[config.mk]
export PLATFORM = asap7
export DESIGN_NAME = display_scan_driver
export DESIGN_NICKNAME = d
export VERILOG_FILES = /design/src/rtl/display_pkg.sv /design/src/rtl/seg7_hex_decoder.sv /design/src/rtl/display_scan_driver.sv
export SDC_FILE = /design/constraint.sdc
export NUM_CORES = 1
export LEC_CHECK = 0
export ABC_AREA = 1
export BUFFER_PORTS_ARGS = -buffer_cell BUFx2_ASAP7_75t_R
export CORE_MARGIN = 1
export CORE_UTILIZATION = 55
export CORNER = BC
export CTS_CLUSTER_DIAMETER = 50
export DETAILED_ROUTE_END_ITERATION = 10
export PLACE_DENSITY = 0.79
export SLEW_MARGIN = 10
export SYNTH_ARGS = -nofsm -noshare
export SYNTH_HDL_FRONTEND = slang
export SYNTH_SLANG_ARGS = --single-unit
[constraint.sdc]
# times in ps, capacitances in fF
create_clock -name clk -period 810 [get_ports clk]
set_clock_uncertainty 15 [all_clocks]
set_input_delay 202.5 -clock clk [delete_from_list [all_inputs] [get_ports clk]]
set_output_delay 202.5 -clock clk [all_outputs]
set_load 10 [all_outputs]
[src/rtl/display_pkg.sv]
// rtl/display_pkg.sv - shared types and constants for the 7-segment scan driver
package display_pkg;

   typedef enum logic {
      ST_BLANK = 1'b0,
      ST_SHOW  = 1'b1
   } scan_state_e;

   localparam int DEFAULT_BLANK_CYCLES = 16;

   // Active-high {g,f,e,d,c,b,a}; entry 15 (F) is listed first
   localparam logic [15:0][6:0] SEG7_HEX = {
      7'h71, 7'h79, 7'h5E, 7'h39, 7'h7C, 7'h77, 7'h6F, 7'h7F,
      7'h07, 7'h7D, 7'h6D, 7'h66, 7'h4F, 7'h5B, 7'h06, 7'h3F
   };

endpackage

[src/rtl/seg7_hex_decoder.sv]
// rtl/seg7_hex_decoder.sv - hex nibble to active-high segment pattern
// Blank forces every segment off regardless of the value.
module seg7_hex_decoder
   import display_pkg::*;
(
   input  logic [3:0] value_i,
   input  logic       blank_i,
   output logic [6:0] seg_o
);

   assign seg_o = blank_i ? 7'h00 : SEG7_HEX[value_i];

endmodule

[src/rtl/display_scan_driver.sv]
// rtl/display_scan_driver.sv - time-multiplexed 7-segment scan driver
// Advances one digit per scan_in edge with a blanking gap; shadow digits reload at frame boundaries.
module display_scan_driver
   import display_pkg::*;
#(
   parameter int NUM_DIGITS   = 4,
   parameter int BLANK_CYCLES = DEFAULT_BLANK_CYCLES,
   parameter bit ACTIVE_LOW   = 1'b1
) (
   input  logic                    clk,
   input  logic                    reset,
   input  logic                    scan_in,
   input  logic [4*NUM_DIGITS-1:0] digits,
   input  logic [NUM_DIGITS-1:0]   dp,
   input  logic                    blank_lz,
   input  logic                    load,
   output logic                    load_ack,
   output logic                    frame_done,
   output logic [NUM_DIGITS-1:0]   anode,
   output logic [6:0]              seg,
   output logic                    seg_dp
);

   localparam int CNT_W = (BLANK_CYCLES > 1) ? $clog2(BLANK_CYCLES) : 1;
   localparam int PTR_W = $clog2(NUM_DIGITS);
   localparam logic [CNT_W-1:0] CNT_MAX = CNT_W'(BLANK_CYCLES - 1);
   localparam logic [PTR_W-1:0] PTR_MAX = PTR_W'(NUM_DIGITS - 1);
   localparam logic [NUM_DIGITS-1:0] ANODE_OFF = {NUM_DIGITS{ACTIVE_LOW}};
   localparam logic [6:0] SEG_OFF = {7{ACTIVE_LOW}};

   logic s0_q, s1_q, s2_q;
   logic step;

   scan_state_e state_q, state_d;
   logic [CNT_W-1:0] cnt_q, cnt_d;
   logic [PTR_W-1:0] ptr_q, ptr_d;
   logic [NUM_DIGITS-1:0][3:0] shadow_dig_q, shadow_dig_d;
   logic [NUM_DIGITS-1:0] shadow_dp_q, shadow_dp_d;
   logic load_pending_q, load_pending_d;
   logic boundary, serve;

   logic [NUM_DIGITS-1:0] anode_q, anode_d;
   logic [6:0] seg_q, seg_d;
   logic seg_dp_q, seg_dp_d;
   logic load_ack_q, frame_done_q;

   logic [NUM_DIGITS-1:0] zero_from;
   logic zero_acc;
   logic lz_blank;
   logic [6:0] dec_seg;
   logic [NUM_DIGITS-1:0] anode_ah;

   assign step = s1_q ^ s2_q;

   always_comb begin
      state_d        = state_q;
      cnt_d          = cnt_q;
      ptr_d          = ptr_q;
      shadow_dig_d   = shadow_dig_q;
      shadow_dp_d    = shadow_dp_q;
      load_pending_d = load_pending_q;
      boundary       = 1'b0;
      case (state_q)
         ST_BLANK: begin
            if (cnt_q == CNT_MAX) begin
               state_d = ST_SHOW;
               cnt_d   = '0;
            end else begin
               cnt_d = cnt_q + CNT_W'(1);
            end
         end
         ST_SHOW: begin
            if (step) begin
               state_d  = ST_BLANK;
               boundary = (ptr_q == PTR_MAX);
               ptr_d    = boundary ? '0 : ptr_q + PTR_W'(1);
            end
         end
         default: state_d = ST_BLANK;
      endcase

      // Digits are sampled in the boundary cycle itself, not when load was raised
      serve = boundary && (load_pending_q || load);
      if (serve) begin
         shadow_dig_d = digits;
         shadow_dp_d  = dp;
      end
      if (boundary) begin
         load_pending_d = 1'b0;
      end else if (load) begin
         load_pending_d = 1'b1;
      end
   end

   // zero_from[i] is set when shadow digits i..NUM_DIGITS-1 are all zero
   always_comb begin
      zero_from = '0;
      zero_acc  = 1'b1;
      for (int i = NUM_DIGITS - 1; i >= 0; i--) begin
         zero_acc     = zero_acc & (shadow_dig_d[i] == 4'd0);
         zero_from[i] = zero_acc;
      end
   end

   assign lz_blank = blank_lz && (ptr_d != '0) && zero_from[ptr_d];

   seg7_hex_decoder u_dec (
      .value_i (shadow_dig_d[ptr_d]),
      .blank_i (lz_blank),
      .seg_o   (dec_seg)
   );

   always_comb begin
      anode_ah = '0;
      anode_d  = ANODE_OFF;
      seg_d    = SEG_OFF;
      seg_dp_d = ACTIVE_LOW;
      if (state_d == ST_SHOW) begin
         anode_ah[ptr_d] = 1'b1;
         anode_d  = ANODE_OFF ^ anode_ah;
         seg_d    = SEG_OFF ^ dec_seg;
         seg_dp_d = ACTIVE_LOW ^ shadow_dp_d[ptr_d];
      end
   end

   always_ff @(posedge clk or posedge reset) begin
      if (reset) begin
         s0_q           <= 1'b0;
         s1_q           <= 1'b0;
         s2_q           <= 1'b0;
         state_q        <= ST_BLANK;
         cnt_q          <= '0;
         ptr_q          <= '0;
         shadow_dig_q   <= '0;
         shadow_dp_q    <= '0;
         load_pending_q <= 1'b0;
         anode_q        <= ANODE_OFF;
         seg_q          <= SEG_OFF;
         seg_dp_q       <= ACTIVE_LOW;
         load_ack_q     <= 1'b0;
         frame_done_q   <= 1'b0;
      end else begin
         s0_q           <= scan_in;
         s1_q           <= s0_q;
         s2_q           <= s1_q;
         state_q        <= state_d;
         cnt_q          <= cnt_d;
         ptr_q          <= ptr_d;
         shadow_dig_q   <= shadow_dig_d;
         shadow_dp_q    <= shadow_dp_d;
         load_pending_q <= load_pending_d;
         anode_q        <= anode_d;
         seg_q          <= seg_d;
         seg_dp_q       <= seg_dp_d;
         load_ack_q     <= serve;
         frame_done_q   <= boundary;
      end
   end

   assign anode      = anode_q;
   assign seg        = seg_q;
   assign seg_dp     = seg_dp_q;
   assign load_ack   = load_ack_q;
   assign frame_done = frame_done_q;

endmodule
# Word level (Yosys, flattened, before mapping)
# Memories as Yosys holds them, arrays and structs flattened.
# Index checks and enable logic that the tools add are counted.
# W data, S select, Z words.
# op_classes
magnitude_cmp,3
eq_ne,2
n_bitwise,8
add_sub_neg,2
reduce_logical,11
div_mod_pow,0
muxes,26
multipliers,0
shifts,0
# op_table
cell,count
$mux W7,3
$logic_not A4 Y1,4
$mux W16,1
$mux W4,4
$mux W1,10
$bmux W4 S2,1
$not A7 Y7,1
$mux W2,3
$lt A4 B5 Y1 const B,1
$add A4 B1 Y4 const B,1
$bmux W1 S2,2
$eq A4 B4 Y1 const B,1
$logic_and A1 B1 Y1,4
$not A4 Y4,1
$reduce_bool A2 Y1,2
$and A1 B1 Y1,3
$lt A2 B3 Y1 const B,1
$add A2 B1 Y2 const B,1
$demux W1 S2,1
$eq A2 B2 Y1 const B,1
$ge A2 B1 Y1 const B,1
$not A1 Y1,2
$pmux W1 S2,1
$logic_or A1 B1 Y1,1
$xor A1 B1 Y1,1
# totals
mem_count,1
ramBits,0
latchBits,0
register_bits,45
mem_bits_ro,112
output_inout_bits,14
# memory_table
memory,depth,word_bits,read_ports,rd_ports_with_merged_regs,write_ports,line,rtl
(name not given),16,7,1,0,0,seg7_hex_decoder.sv:11,assign seg_o = blank_i ? 7'h00 : SEG7_HEX[value_i];

# Logic depth before layout (Yosys ltp)
# Gate-level depths: netlist (run 1).
# depth
depth_word,15
mapped_depth,13
mapped_depth_nobuf,12

# By module
# Synthesis (run 1) repeated with hierarchy kept, for this count alone.
# unflattened
cells_unflattened,259
area_unflattened_um2,37.194
# by_module_without_submodules
mod,area_per_inst_um2,cells_per_inst,n_inst
display_scan_driver,33.374,222,1
seg7_hex_decoder,3.820,37,1

# Worst setup path after synthesis (run 1)
# OpenSTA, ideal clock, no wires.
# synth_path
kind,input port to flip-flop
start,in load
end,reg seg_q[3] (netlist: seg[3])
setup_ps,15.2
t_required_ps,779.8
stages,12
arrival_ps,395.9
slack_ps,383.9
path_buffers,2
cell_sequence,INVx1 > AND2x2 > BUFx2 > BUFx8 > NOR3x1 > OAI21x1 > AOI21x1 > NOR2x2 > NAND2x1 > NAND2x1 > OAI21x1 > OAI21x1
# synth_via
elab_chain_cells,13
# synth_lines
element,line,rtl
start: declaration,display_scan_driver.sv:16,"input logic load,"
$logic_or A1 B1 Y1 *,display_scan_driver.sv:83,serve = boundary && (load_pending_q || load);
$logic_and A1 B1 Y1 *,display_scan_driver.sv:83,
$mux W16 *,display_scan_driver.sv:84,if (serve) begin
"parallel branches: the longest is 7 deep, another holds $mem_v2 Z16 W7",n/a,
$mux W7 *,seg7_hex_decoder.sv:11,
$not A7 Y7 (no source line) *,n/a,
$mux W7 *,display_scan_driver.sv:118,if (state_d == ST_SHOW) begin
named net seg_d[3],display_scan_driver.sv:43,"logic [6:0] seg_q, seg_d;"
end signal: assignment,display_scan_driver.sv:153,seg_q <= seg_d;
end: declaration,display_scan_driver.sv:43,
# Mark *: on every way through the listed nets, which the timed path passes. The select of a mux whose other input is x is not followed.
# A chain may end at the register's enable or synchronous reset.

# Worst setup path in the final report (run 1)
# layout_path
start,in load
end,reg seg_q[0] (netlist: seg[0])
# The elaborated chain is that of the path after synthesis.

==> flow_metrics.tcl, run 1 <==
set metrics [dict create \
    slew_headroom_pct 64.8 \
    grt_pass1_vias 2457 \
    fin_crit_ps 482 \
    start_kind "input port" \
    end_kind "flip-flop" \
    hp-class "flip-flop to flip-flop" \
    setup_slack_ps 328 \
    maxCapViolCount 0 \
    dpl_worst_slack_ps 286 \
    core_um2 75.1 \
    yosysSeqAreaShare_pct 40.5 \
    cp_num_buf_inv 4 \
    syn_area_um2 42.1 \
    antenna_cells 0 \
    place_area_um2 47.2 \
    post-dp-hpwl_um 531 \
    die_area_um2 116 \
    syn-instance-count 296 \
    synthDistinctLibCells 32 \
    drc 0 \
    grt_pass1_wl_um 1130 \
    status "finished, final reports clean" \
    drt_iter0_drc 18 \
    report.final.slew_viol_count 0 \
    p_sw_mw 0.311 \
    ir_drop_uv 3010 \
    cts-root-buf "BUFx2" \
    worstSkewPairLatency_ps 41 \
    hold_buffers 0 \
    cts_setup_buffers 0 \
    cts_buffers 5 \
    grt_setup_unrepaired "no" \
    worstMarginPinSlew_ps 112 \
    setup_viol 0 \
    std_cell_rows 32 \
    p_total_mw 0.585 \
    die_width_um 10.7 \
    via_count 2546 \
    syn_area_per_cell_um2 0.142 \
    final_area_um2 48.0 \
    clkPwrFrac_pct 8.3 \
    clk_path_buf_depth 2 \
    ctsResizeCount 0 \
    cts_tree "built" \
    htreeDepth 2 \
    start_util_pct 56.1 \
    drtAntennaViolNets 0 \
    crit_family "simple AND/OR/NAND/NOR gates" \
    critPathSlowestCell "INVx1" \
    swShare_pct 53.2 \
    fill_cells 426 \
    fin_nets 402 \
    pwr-share-seq_pct 24.8 \
    p_leak_nw 23.6 \
    hold_viol 0 \
    critPathKind "input port to flip-flop" \
    comb_power_share_pct 67.0 \
    grt_max_degree 46 \
    portBuffers 38 \
    cp_slowest_stage_delay_ps 67 \
    drt_wl_total_um 677 \
    critPathArrivalTime_ps 495 \
    die_h_um 10.7 \
    drt-vias-per-instance 5.76 \
    area_growth_pct 14.1 \
    first_pass_iters 3 \
    period_share_pct 59.5 \
    p_int_mw 0.274 \
    yosys_warnings 1 \
    gr-usage-all-layers_pct 7.64 \
    io_pins 39 \
    setup_tns_ps 0 \
    clk_pin_slew_ps 32 \
    worstPathRequired_ps 823 \
    wl_per_cell_um 1.53 \
    drive_gt1_share_pct 24.1 \
    fmax_ghz 2.07 \
    cp_max_fo 20 \
    synth_seq_cells 45 \
    pwr_density_cell_mw_per_mm2 12200 \
    crit_chain "BUFx2, INVx1, AND2x2, INVx1, NAND3x1, AOI21x1, OAI21x1, NAND2x2, INVx3, NOR2x2, NAND2x2, NAND2x1, OAI21x1" \
    gp_congestion 0.537 \
    clkSinkCount 45 \
    overflow 0 \
]
## Yosys cell counts, drive strengths merged
library cell   n  area, um2
AND2           5      0.437
AND3           4      0.350
AO21           4      0.365
AOI21         27       3.15
AOI22          1      0.146
BUF            9       1.52
DFFASRHQN     45       17.1
INV           64       2.95
NAND2         33       3.24
NAND3         11       1.90
NOR2          26       2.68
NOR3           6       1.09
OA21           9      0.919
OAI21         41       4.78
OR2            1     0.0875
OR3            2      0.262
TIEHI          1     0.0437
XNOR2          2      0.335
XOR2           5      0.802
## flip-flops by register name, indices dropped and copies added, names as in the netlist
signal	flops
shadow_dig_q	16
seg	7
anode	4
cnt_q	4
shadow_dp_q	4
ptr_q	2
frame_done	1
load_ack	1
load_pending_q	1
s0_q	1
s1_q	1
s2_q	1
seg_dp	1
state_q	1
## area by class of cell
class	count	area, um2	area share [%]
Timing Repair Buffer	39	2.86	5.95
Sequential cell	45	17.1	35.5
Inverter	64	2.95	6.13
Tap cell	64	1.87	3.89
Tie cell	45	1.97	4.10
Multi-Input combinational cell	177	20.5	42.8
Clock buffer	6	0.598	1.24
Clock inverter	2	0.190	0.395
## power groups by stage
stage | logic, mW | clock network (mW) | registers [mW]
3_5_place_dp | 0.393 | 0 | 0.148
4_1_cts | 0.393 | 0.0491 | 0.145
5_1_grt | 0.409 | 0.0513 | 0.147
6_report | 0.392 | 0.0484 | 0.145
2_1_floorplan | 0.371 | 0 | 0.147
3_3_place_gp | 0.389 | 0 | 0.147
## worst register-to-register path: cells and delay by family, from the launching register on
family	cells	stage delay, ps
AO/OA/AOI/OAI	3	36
flip-flops	1	68
buffers and inverters	2	44
AND/OR/NAND/NOR	7	191
## final timing paths
check	startpoint	endpoint	slack, ps	cells after the start
min in group asynchronous	reset	shadow_dp_q[1]	175	3
max in group asynchronous	reset	seg[3]	556	3
worst min-delay path	s0_q	s1_q	14	1
worst max-delay path	load	seg[0]	328	13
worst min register to register	s0_q	s1_q	14	1
worst max register to register	state_q	seg[0]	443	12
## routing by layer
metal  vias up  global-route usage [%]  wire (um)
M4          19                    2.51         58
M3         104                    16.4        357
M2        1391                    16.6        246
M7           -                       0          0
M6           0                       0          0
M1        1032                       -          -
M5           0                    1.57         13
## cells by family after synthesis
kind of cell	after synthesis	synth area share [%]
other	1	0.104
buffers and inverters	73	10.6
XOR/XNOR	7	2.70
flip-flops	45	40.5
AND/OR/NAND/NOR	88	23.9
AO/OA/AOI/OAI	82	22.2
## per-stage QoR
| stage | hold slack (ps) | cells | utilization [%] |
|---|---|---|---|
| after floorplan | 15.8 | 340 | - |
| after global placement | 16.3 | 434 | 62.9 |
| after detailed placement | 16.3 | 434 | 62.9 |
| after CTS | 14.9 | 442 | 63.9 |
| after global routing | 16.0 | 442 | 63.9 |
| final | 14.3 | 442 | 63.9 |
## cells in the final DEF (no fill, tap or decap), drive strengths merged
cell type,netlist,final
XOR2,5,5
OAI21,41,41
NOR3,6,6
XNOR2,2,2
NAND3,11,11
NOR2,26,26
OA21,9,9
AO21,4,4
OR3,2,2
TIEHI,1,45
NAND2,33,33
DFFASRHQN,45,45
INV,64,66
AND2,5,5
AND3,4,4
AOI21,27,27
OR2,1,1
BUF,9,45
AOI22,1,1
Power figures use the tool's default switching activity.
==> run 2, diff against run 1 <==
==> constraint.sdc (replaced) <==
# times in ps, capacitances in fF
create_clock -name clk -period 470 [get_ports clk]
set_clock_uncertainty 15 [all_clocks]
set_input_delay 117.5 -clock clk [delete_from_list [all_inputs] [get_ports clk]]
set_output_delay 117.5 -clock clk [all_outputs]
set_load 10 [all_outputs]
==> flow_metrics.tcl, run 2 (synthesis results as in run 1) <==
set metrics [dict create \
    status "finished, final reports clean" \
    cts_buffers 5 \
    rr_worst_depth 12 \
    cts-root-buf "BUFx2" \
    hold_end "s1_q" \
    p_leak_nw 23.6 \
    final_area_um2 48.2 \
    slew_headroom_pct 38.5 \
    hold_buffers 0 \
    pwr_density_cell_mw_per_mm2 20700 \
    clk_pin_slew_ps 34 \
    crit_chain "INVx1, NAND3x2, NOR2x2, NAND2x1, AOI21x1, OAI21x1, NAND2x2, INVx3, NOR2x2, INVx2, AOI21x1, OAI21x1" \
    hp-class "flip-flop to flip-flop" \
    cp_max_fo 18 \
    largest_reg_flops 16 \
    drc 0 \
    ir_drop_uv 5860 \
    worstSkewPairLatency_ps 43 \
    std_cell_rows 32 \
    cts_setup_buffers 0 \
    portBuffers 38 \
    setup_tns_ps 0 \
    critPathKind "flip-flop to flip-flop" \
    grtUsagem4_pct 2.44 \
    regMostFlops "shadow_dig_q" \
    fill_cells 420 \
    r2r_slack_ps 104 \
    place_area_um2 47.3 \
    antenna_cells 0 \
    drive_gt1_share_pct 24.3 \
    htreeDepth 2 \
    r2r_start "state_q" \
    via_count 2639 \
    hp-start "s0_q" \
    drt_wl_total_um 672 \
    setup_viol 0 \
    die_area_um2 116 \
    area_growth_pct 14.5 \
    drtAntennaViolNets 0 \
    worstMarginPinSlew_ps 197 \
    use_m2_pct 17.0 \
    worstPathRequired_ps 484 \
    die_h_um 10.7 \
    maxCapViolCount 0 \
    drt_iter0_drc 45 \
    gr-usage-all-layers_pct 7.81 \
    grt_pass1_wl_um 1150 \
    crit_family "simple AND/OR/NAND/NOR gates" \
    core_um2 75.1 \
    cp_num_buf_inv 3 \
    grt_pass1_vias 2498 \
    r2r-end "seg[6]" \
    end_kind "flip-flop" \
    cp_slowest_stage_delay_ps 69 \
    fin_crit_ps 366 \
    hold_depth 1 \
    report.final.slew_viol_count 0 \
    fmax_ghz 2.73 \
    clk_path_buf_depth 2 \
    overflow 0 \
    period_share_pct 77.9 \
    die_width_um 10.7 \
    ctsResizeCount 0 \
    cts_tree "built" \
    first_pass_iters 2 \
    start_kind "flip-flop" \
    critical_path_depth 12 \
    hold_viol 0 \
    clkSinkCount 45 \
    fin_nets 403 \
    io_pins 39 \
    critPathSlowestCell "DFFASRHQNx1" \
    grt_max_degree 28 \
    grt_setup_unrepaired "no" \
    drt-vias-per-instance 5.96 \
    critPathArrivalTime_ps 380 \
    final_common_cell "INVx1" \
    start_util_pct 56.1 \
    busiest_layer "M2" \
    gp_congestion 0.535 \
    grt_util_m3_pct 16.8 \
    final_cell_mix "59 x INVx1, 45 x DFFASRHQNx1, 45 x TIEHIx1" \
    post-dp-hpwl_um 522 \
    wl_per_cell_um 1.52 \
]
run 2: cell types whose count changed in the layout (fill, tap and decap cells not counted):
cell and delta:
BUFx12 -1, BUFx3 +1, CKINVDCx5p33 +1
run 2: area by class of cell:
cell class	instances	area [um2]	share of cell area, %
clock buffers	5	0.365	0.756
clock inverters	3	0.510	1.06
inverters	64	2.95	6.11
multi-input cells	177	20.5	42.6
flip-flops and latches	45	17.1	35.4
well taps	64	1.87	3.87
tie cells	45	1.97	4.08
repair buffers	40	2.95	6.11
run 2: how the worst max path moves through the flow:
stage,startpoint,to,slack (ps)
after floorplan,load,seg[3],129
after global placement,load,seg[0],95
after detailed placement,load,seg[0],91
after CTS,state_q,seg[0],104
after global routing,state_q,seg[0],88
final,state_q,seg[6],104
run 2: report_power, final:
| part | total (mW) | switching [mW] | internal, mW |
|---|---|---|---|
| logic | 0.674 | 0.456 | 0.217 |
| registers | 0.250 | 0.0276 | 0.222 |
| clock network | 0.0755 | 0.0550 | 0.0206 |
run 2: layer usage:
layer	vias up	wire length (um)
M6	0	0
M5	0	17
M1	1034	-
M4	19	60
M7	-	0
M2	1461	244
M3	125	350
run 2: metrics by stage:
stage               util (%)  std cells  setup WS, ps  total power, mW  hold slack, ps
global route            64.2        443          88.2             1.04            14.5
floorplan                  -        340           129            0.892            15.8
CTS                     64.2        443           104             1.00            14.3
global placement        63.0        435          94.5            0.926            15.9
detailed placement      63.0        435          90.8            0.931            17.1
finish                  64.2        443           104            0.999            14.2
==> run 3, diff against run 2 <==
--- a/config.mk
+++ b/config.mk
@@ -5,14 +5,14 @@
 export SDC_FILE = /design/constraint.sdc
 export NUM_CORES = 1
 export LEC_CHECK = 0
-export ABC_AREA = 1
+export ABC_AREA = 0
 export BUFFER_PORTS_ARGS = -buffer_cell BUFx2_ASAP7_75t_R
 export CORE_MARGIN = 1
-export CORE_UTILIZATION = 55
+export CORE_UTILIZATION = 52
 export CORNER = BC
 export CTS_CLUSTER_DIAMETER = 50
 export DETAILED_ROUTE_END_ITERATION = 10
-export PLACE_DENSITY = 0.79
+export PLACE_DENSITY = 0.8
 export SLEW_MARGIN = 10
 export SYNTH_ARGS = -nofsm -noshare
 export SYNTH_HDL_FRONTEND = slang
==> constraint.sdc (replaced) <==
# times in ps, capacitances in fF
create_clock -name clk -period 299 [get_ports clk]
set_clock_uncertainty 15 [all_clocks]
set_input_delay 74.75 -clock clk [delete_from_list [all_inputs] [get_ports clk]]
set_output_delay 74.75 -clock clk [all_outputs]
set_load 10 [all_outputs]
==> flow_metrics.tcl, run 3 <==
set metrics [dict create \
    status "finished, final reports clean" \
    ys_top_cells_by_count "45 x DFFASRHQNx1, 27 x INVx1, 24 x AO21x1, 24 x NOR2x1, 12 x AND3x1" \
    die_h_um 10.1 \
    busiest_layer "M2" \
    die_width_um 10.1 \
    use_m2_pct 16.5 \
    place_area_um2 41.7 \
    first_pass_iters 3 \
    fin_nets 359 \
    antenna_cells 0 \
    async_reset_ff_share_pct 100 \
    die_area_um2 101 \
    regMostFlops "shadow_dig_q" \
    cts_tree "built" \
    grt_util_m3_pct 13.5 \
    hold_slack_ps 12.0 \
    worstMarginPinSlew_ps 121 \
    syn_area_um2 33.7 \
    fmax_ghz 3.40 \
    gr-usage-all-layers_pct 7.24 \
    synth_top_area_cell "DFFASRHQNx1" \
    hold_buffers 0 \
    drive_gt1_share_pct 32.5 \
    critPathArrivalTime_ps 307 \
    setup_viol 0 \
    final_cell_mix "45 x DFFASRHQNx1, 45 x TIEHIx1, 44 x BUFx2" \
    worstSkewPairLatency_ps 41 \
    report.final.slew_viol_count 0 \
    period_share_pct 98.3 \
    synth_seq_cells 45 \
    yosys-top-cells-area "DFFASRHQNx1 51%, AO21x1 6.2%, NOR2x1 6.2%" \
    drt-vias-per-instance 6.04 \
    final_area_um2 43.4 \
    drtAntennaViolNets 0 \
    drt_iter0_drc 43 \
    fin_crit_ps 294 \
    std_cell_rows 29 \
    grtUsagem4_pct 3.02 \
    synth-main-ff-cell "DFFASRHQNx1" \
    htreeDepth 2 \
    drc 0 \
    synth.most_common_cell "DFFASRHQNx1" \
    end_kind "flip-flop" \
    yosys_warnings 1 \
    grt_max_degree 20 \
    maxCapViolCount 0 \
    fill_cells 320 \
    area_growth_pct 28.7 \
    gp_congestion 0.523 \
    clk_pin_slew_ps 31 \
    hold_viol 0 \
    wl_per_cell_um 1.45 \
    ir_drop_uv 7590 \
    yosysSeqAreaShare_pct 50.6 \
    utilization_pct 69.4 \
    cts_buffers 5 \
    worstPathRequired_ps 312 \
    synth.top_cell.area_share_pct 50.6 \
    start_kind "flip-flop" \
    largest_reg_flops 16 \
    grt_pass1_wl_um 941 \
    clkSinkCount 45 \
    critPathKind "flip-flop to flip-flop" \
    start_util_pct 53.9 \
    grt_pass1_vias 2093 \
    pwr_density_cell_mw_per_mm2 34900 \
    via_count 2372 \
    overflow 0 \
    p_leak_nw 22.4 \
    drt_wl_total_um 571 \
    synthDistinctLibCells 35 \
    hp-class "flip-flop to flip-flop" \
    clk_path_buf_depth 2 \
    syn_area_per_cell_um2 0.151 \
    cp_max_fo 8 \
    core_um2 62.6 \
    post-dp-hpwl_um 444 \
    slew_headroom_pct 62.3 \
    syn-instance-count 223 \
    portBuffers 38 \
    io_pins 39 \
    cts-root-buf "BUFx2" \
]
## run 3: cell types whose count changed after synthesis, moves of 8 or more
cell     before  now
INVx1        59   27
NAND3x1      10    0
OR3x1         0   11
NAND2x1      27    8
AO21x1        3   24
AOI21x1      27    1
AND3x1        4   12
OAI21x1      41    7
## run 3: kinds of logic after synthesis
logic type                 share of synthesized area (%)
and+or+nand+nor                                     19.9
other                                              0.130
DFF                                                 50.6
buffers and inverters                               6.57
xor gates and xnor gates                            2.90
AOI/OAI and AO/OA                                   19.5
adders and majority gates                          0.389
## run 3: path summary, 6_finish.rpt
path / cells after the start / slack, ps / to / startpoint
max in group asynchronous: 3 / 159 / s0_q / reset
worst min-delay path: 1 / 12 / s1_q / s0_q
worst max register to register: 11 / 5 / seg[2] / s1_q
min in group asynchronous: 2 / 39 / frame_done / reset
worst max-delay path: 11 / 5 / seg[2] / s1_q
worst min register to register: 1 / 12 / s1_q / s0_q
## run 3: final cells by class
cell class,count,area (um2),share of cell area (%)
multi-input cells,139,14.4,33.2
well taps,58,1.69,3.90
clock inverters,1,0.0875,0.201
repair buffers,69,5.99,13.8
flip-flops and latches,45,17.1,39.3
inverters,29,1.36,3.12
clock buffers,7,0.831,1.91
tie cells,45,1.97,4.53
## run 3: what timing repair did
item	CTS	global route
setup buffers	0	6
gates resized for setup	0	2
endpoints found under the setup margin	0	6
## run 3: critical path, cell delays in order (launching register included)
cell and delay (ps):
DFFASRHQNx1 52, XNOR2x1 26, BUFx6f 17, AOI211x1 15, BUFx6f 19, NOR2x1 10, AO221x1 23, AO32x2 33
BUFx6f 19, OR3x1 22, NAND2x1 8, AO221x1 18
## run 3: metrics by stage
step	setup WS, ps	setup TNS [ps]	instances	total power [mW]
final	5.16	0	393	1.52
after global routing	-0.713	-0.805	393	1.56
after CTS	0.493	0	386	1.49
after detailed placement	-0.849	-1.04	378	1.35
after global placement	0.898	0	378	1.34
after floorplan	3.87	0	267	1.20
## run 3: power breakdown
group / switching [mW] / internal, mW
Sequential: 0.0559 / 0.352
Clock: 0.0740 / 0.0704
Combinational: 0.490 / 0.474
## run 3: per-layer routing
layer	vias up	part of all wire [%]	wire, um
M3	139	48	276
M4	19	12	66
M2	1285	36	208
M5	0	3.5	20
M6	0	0	0
M7	-	0	0
M1	929	-	-
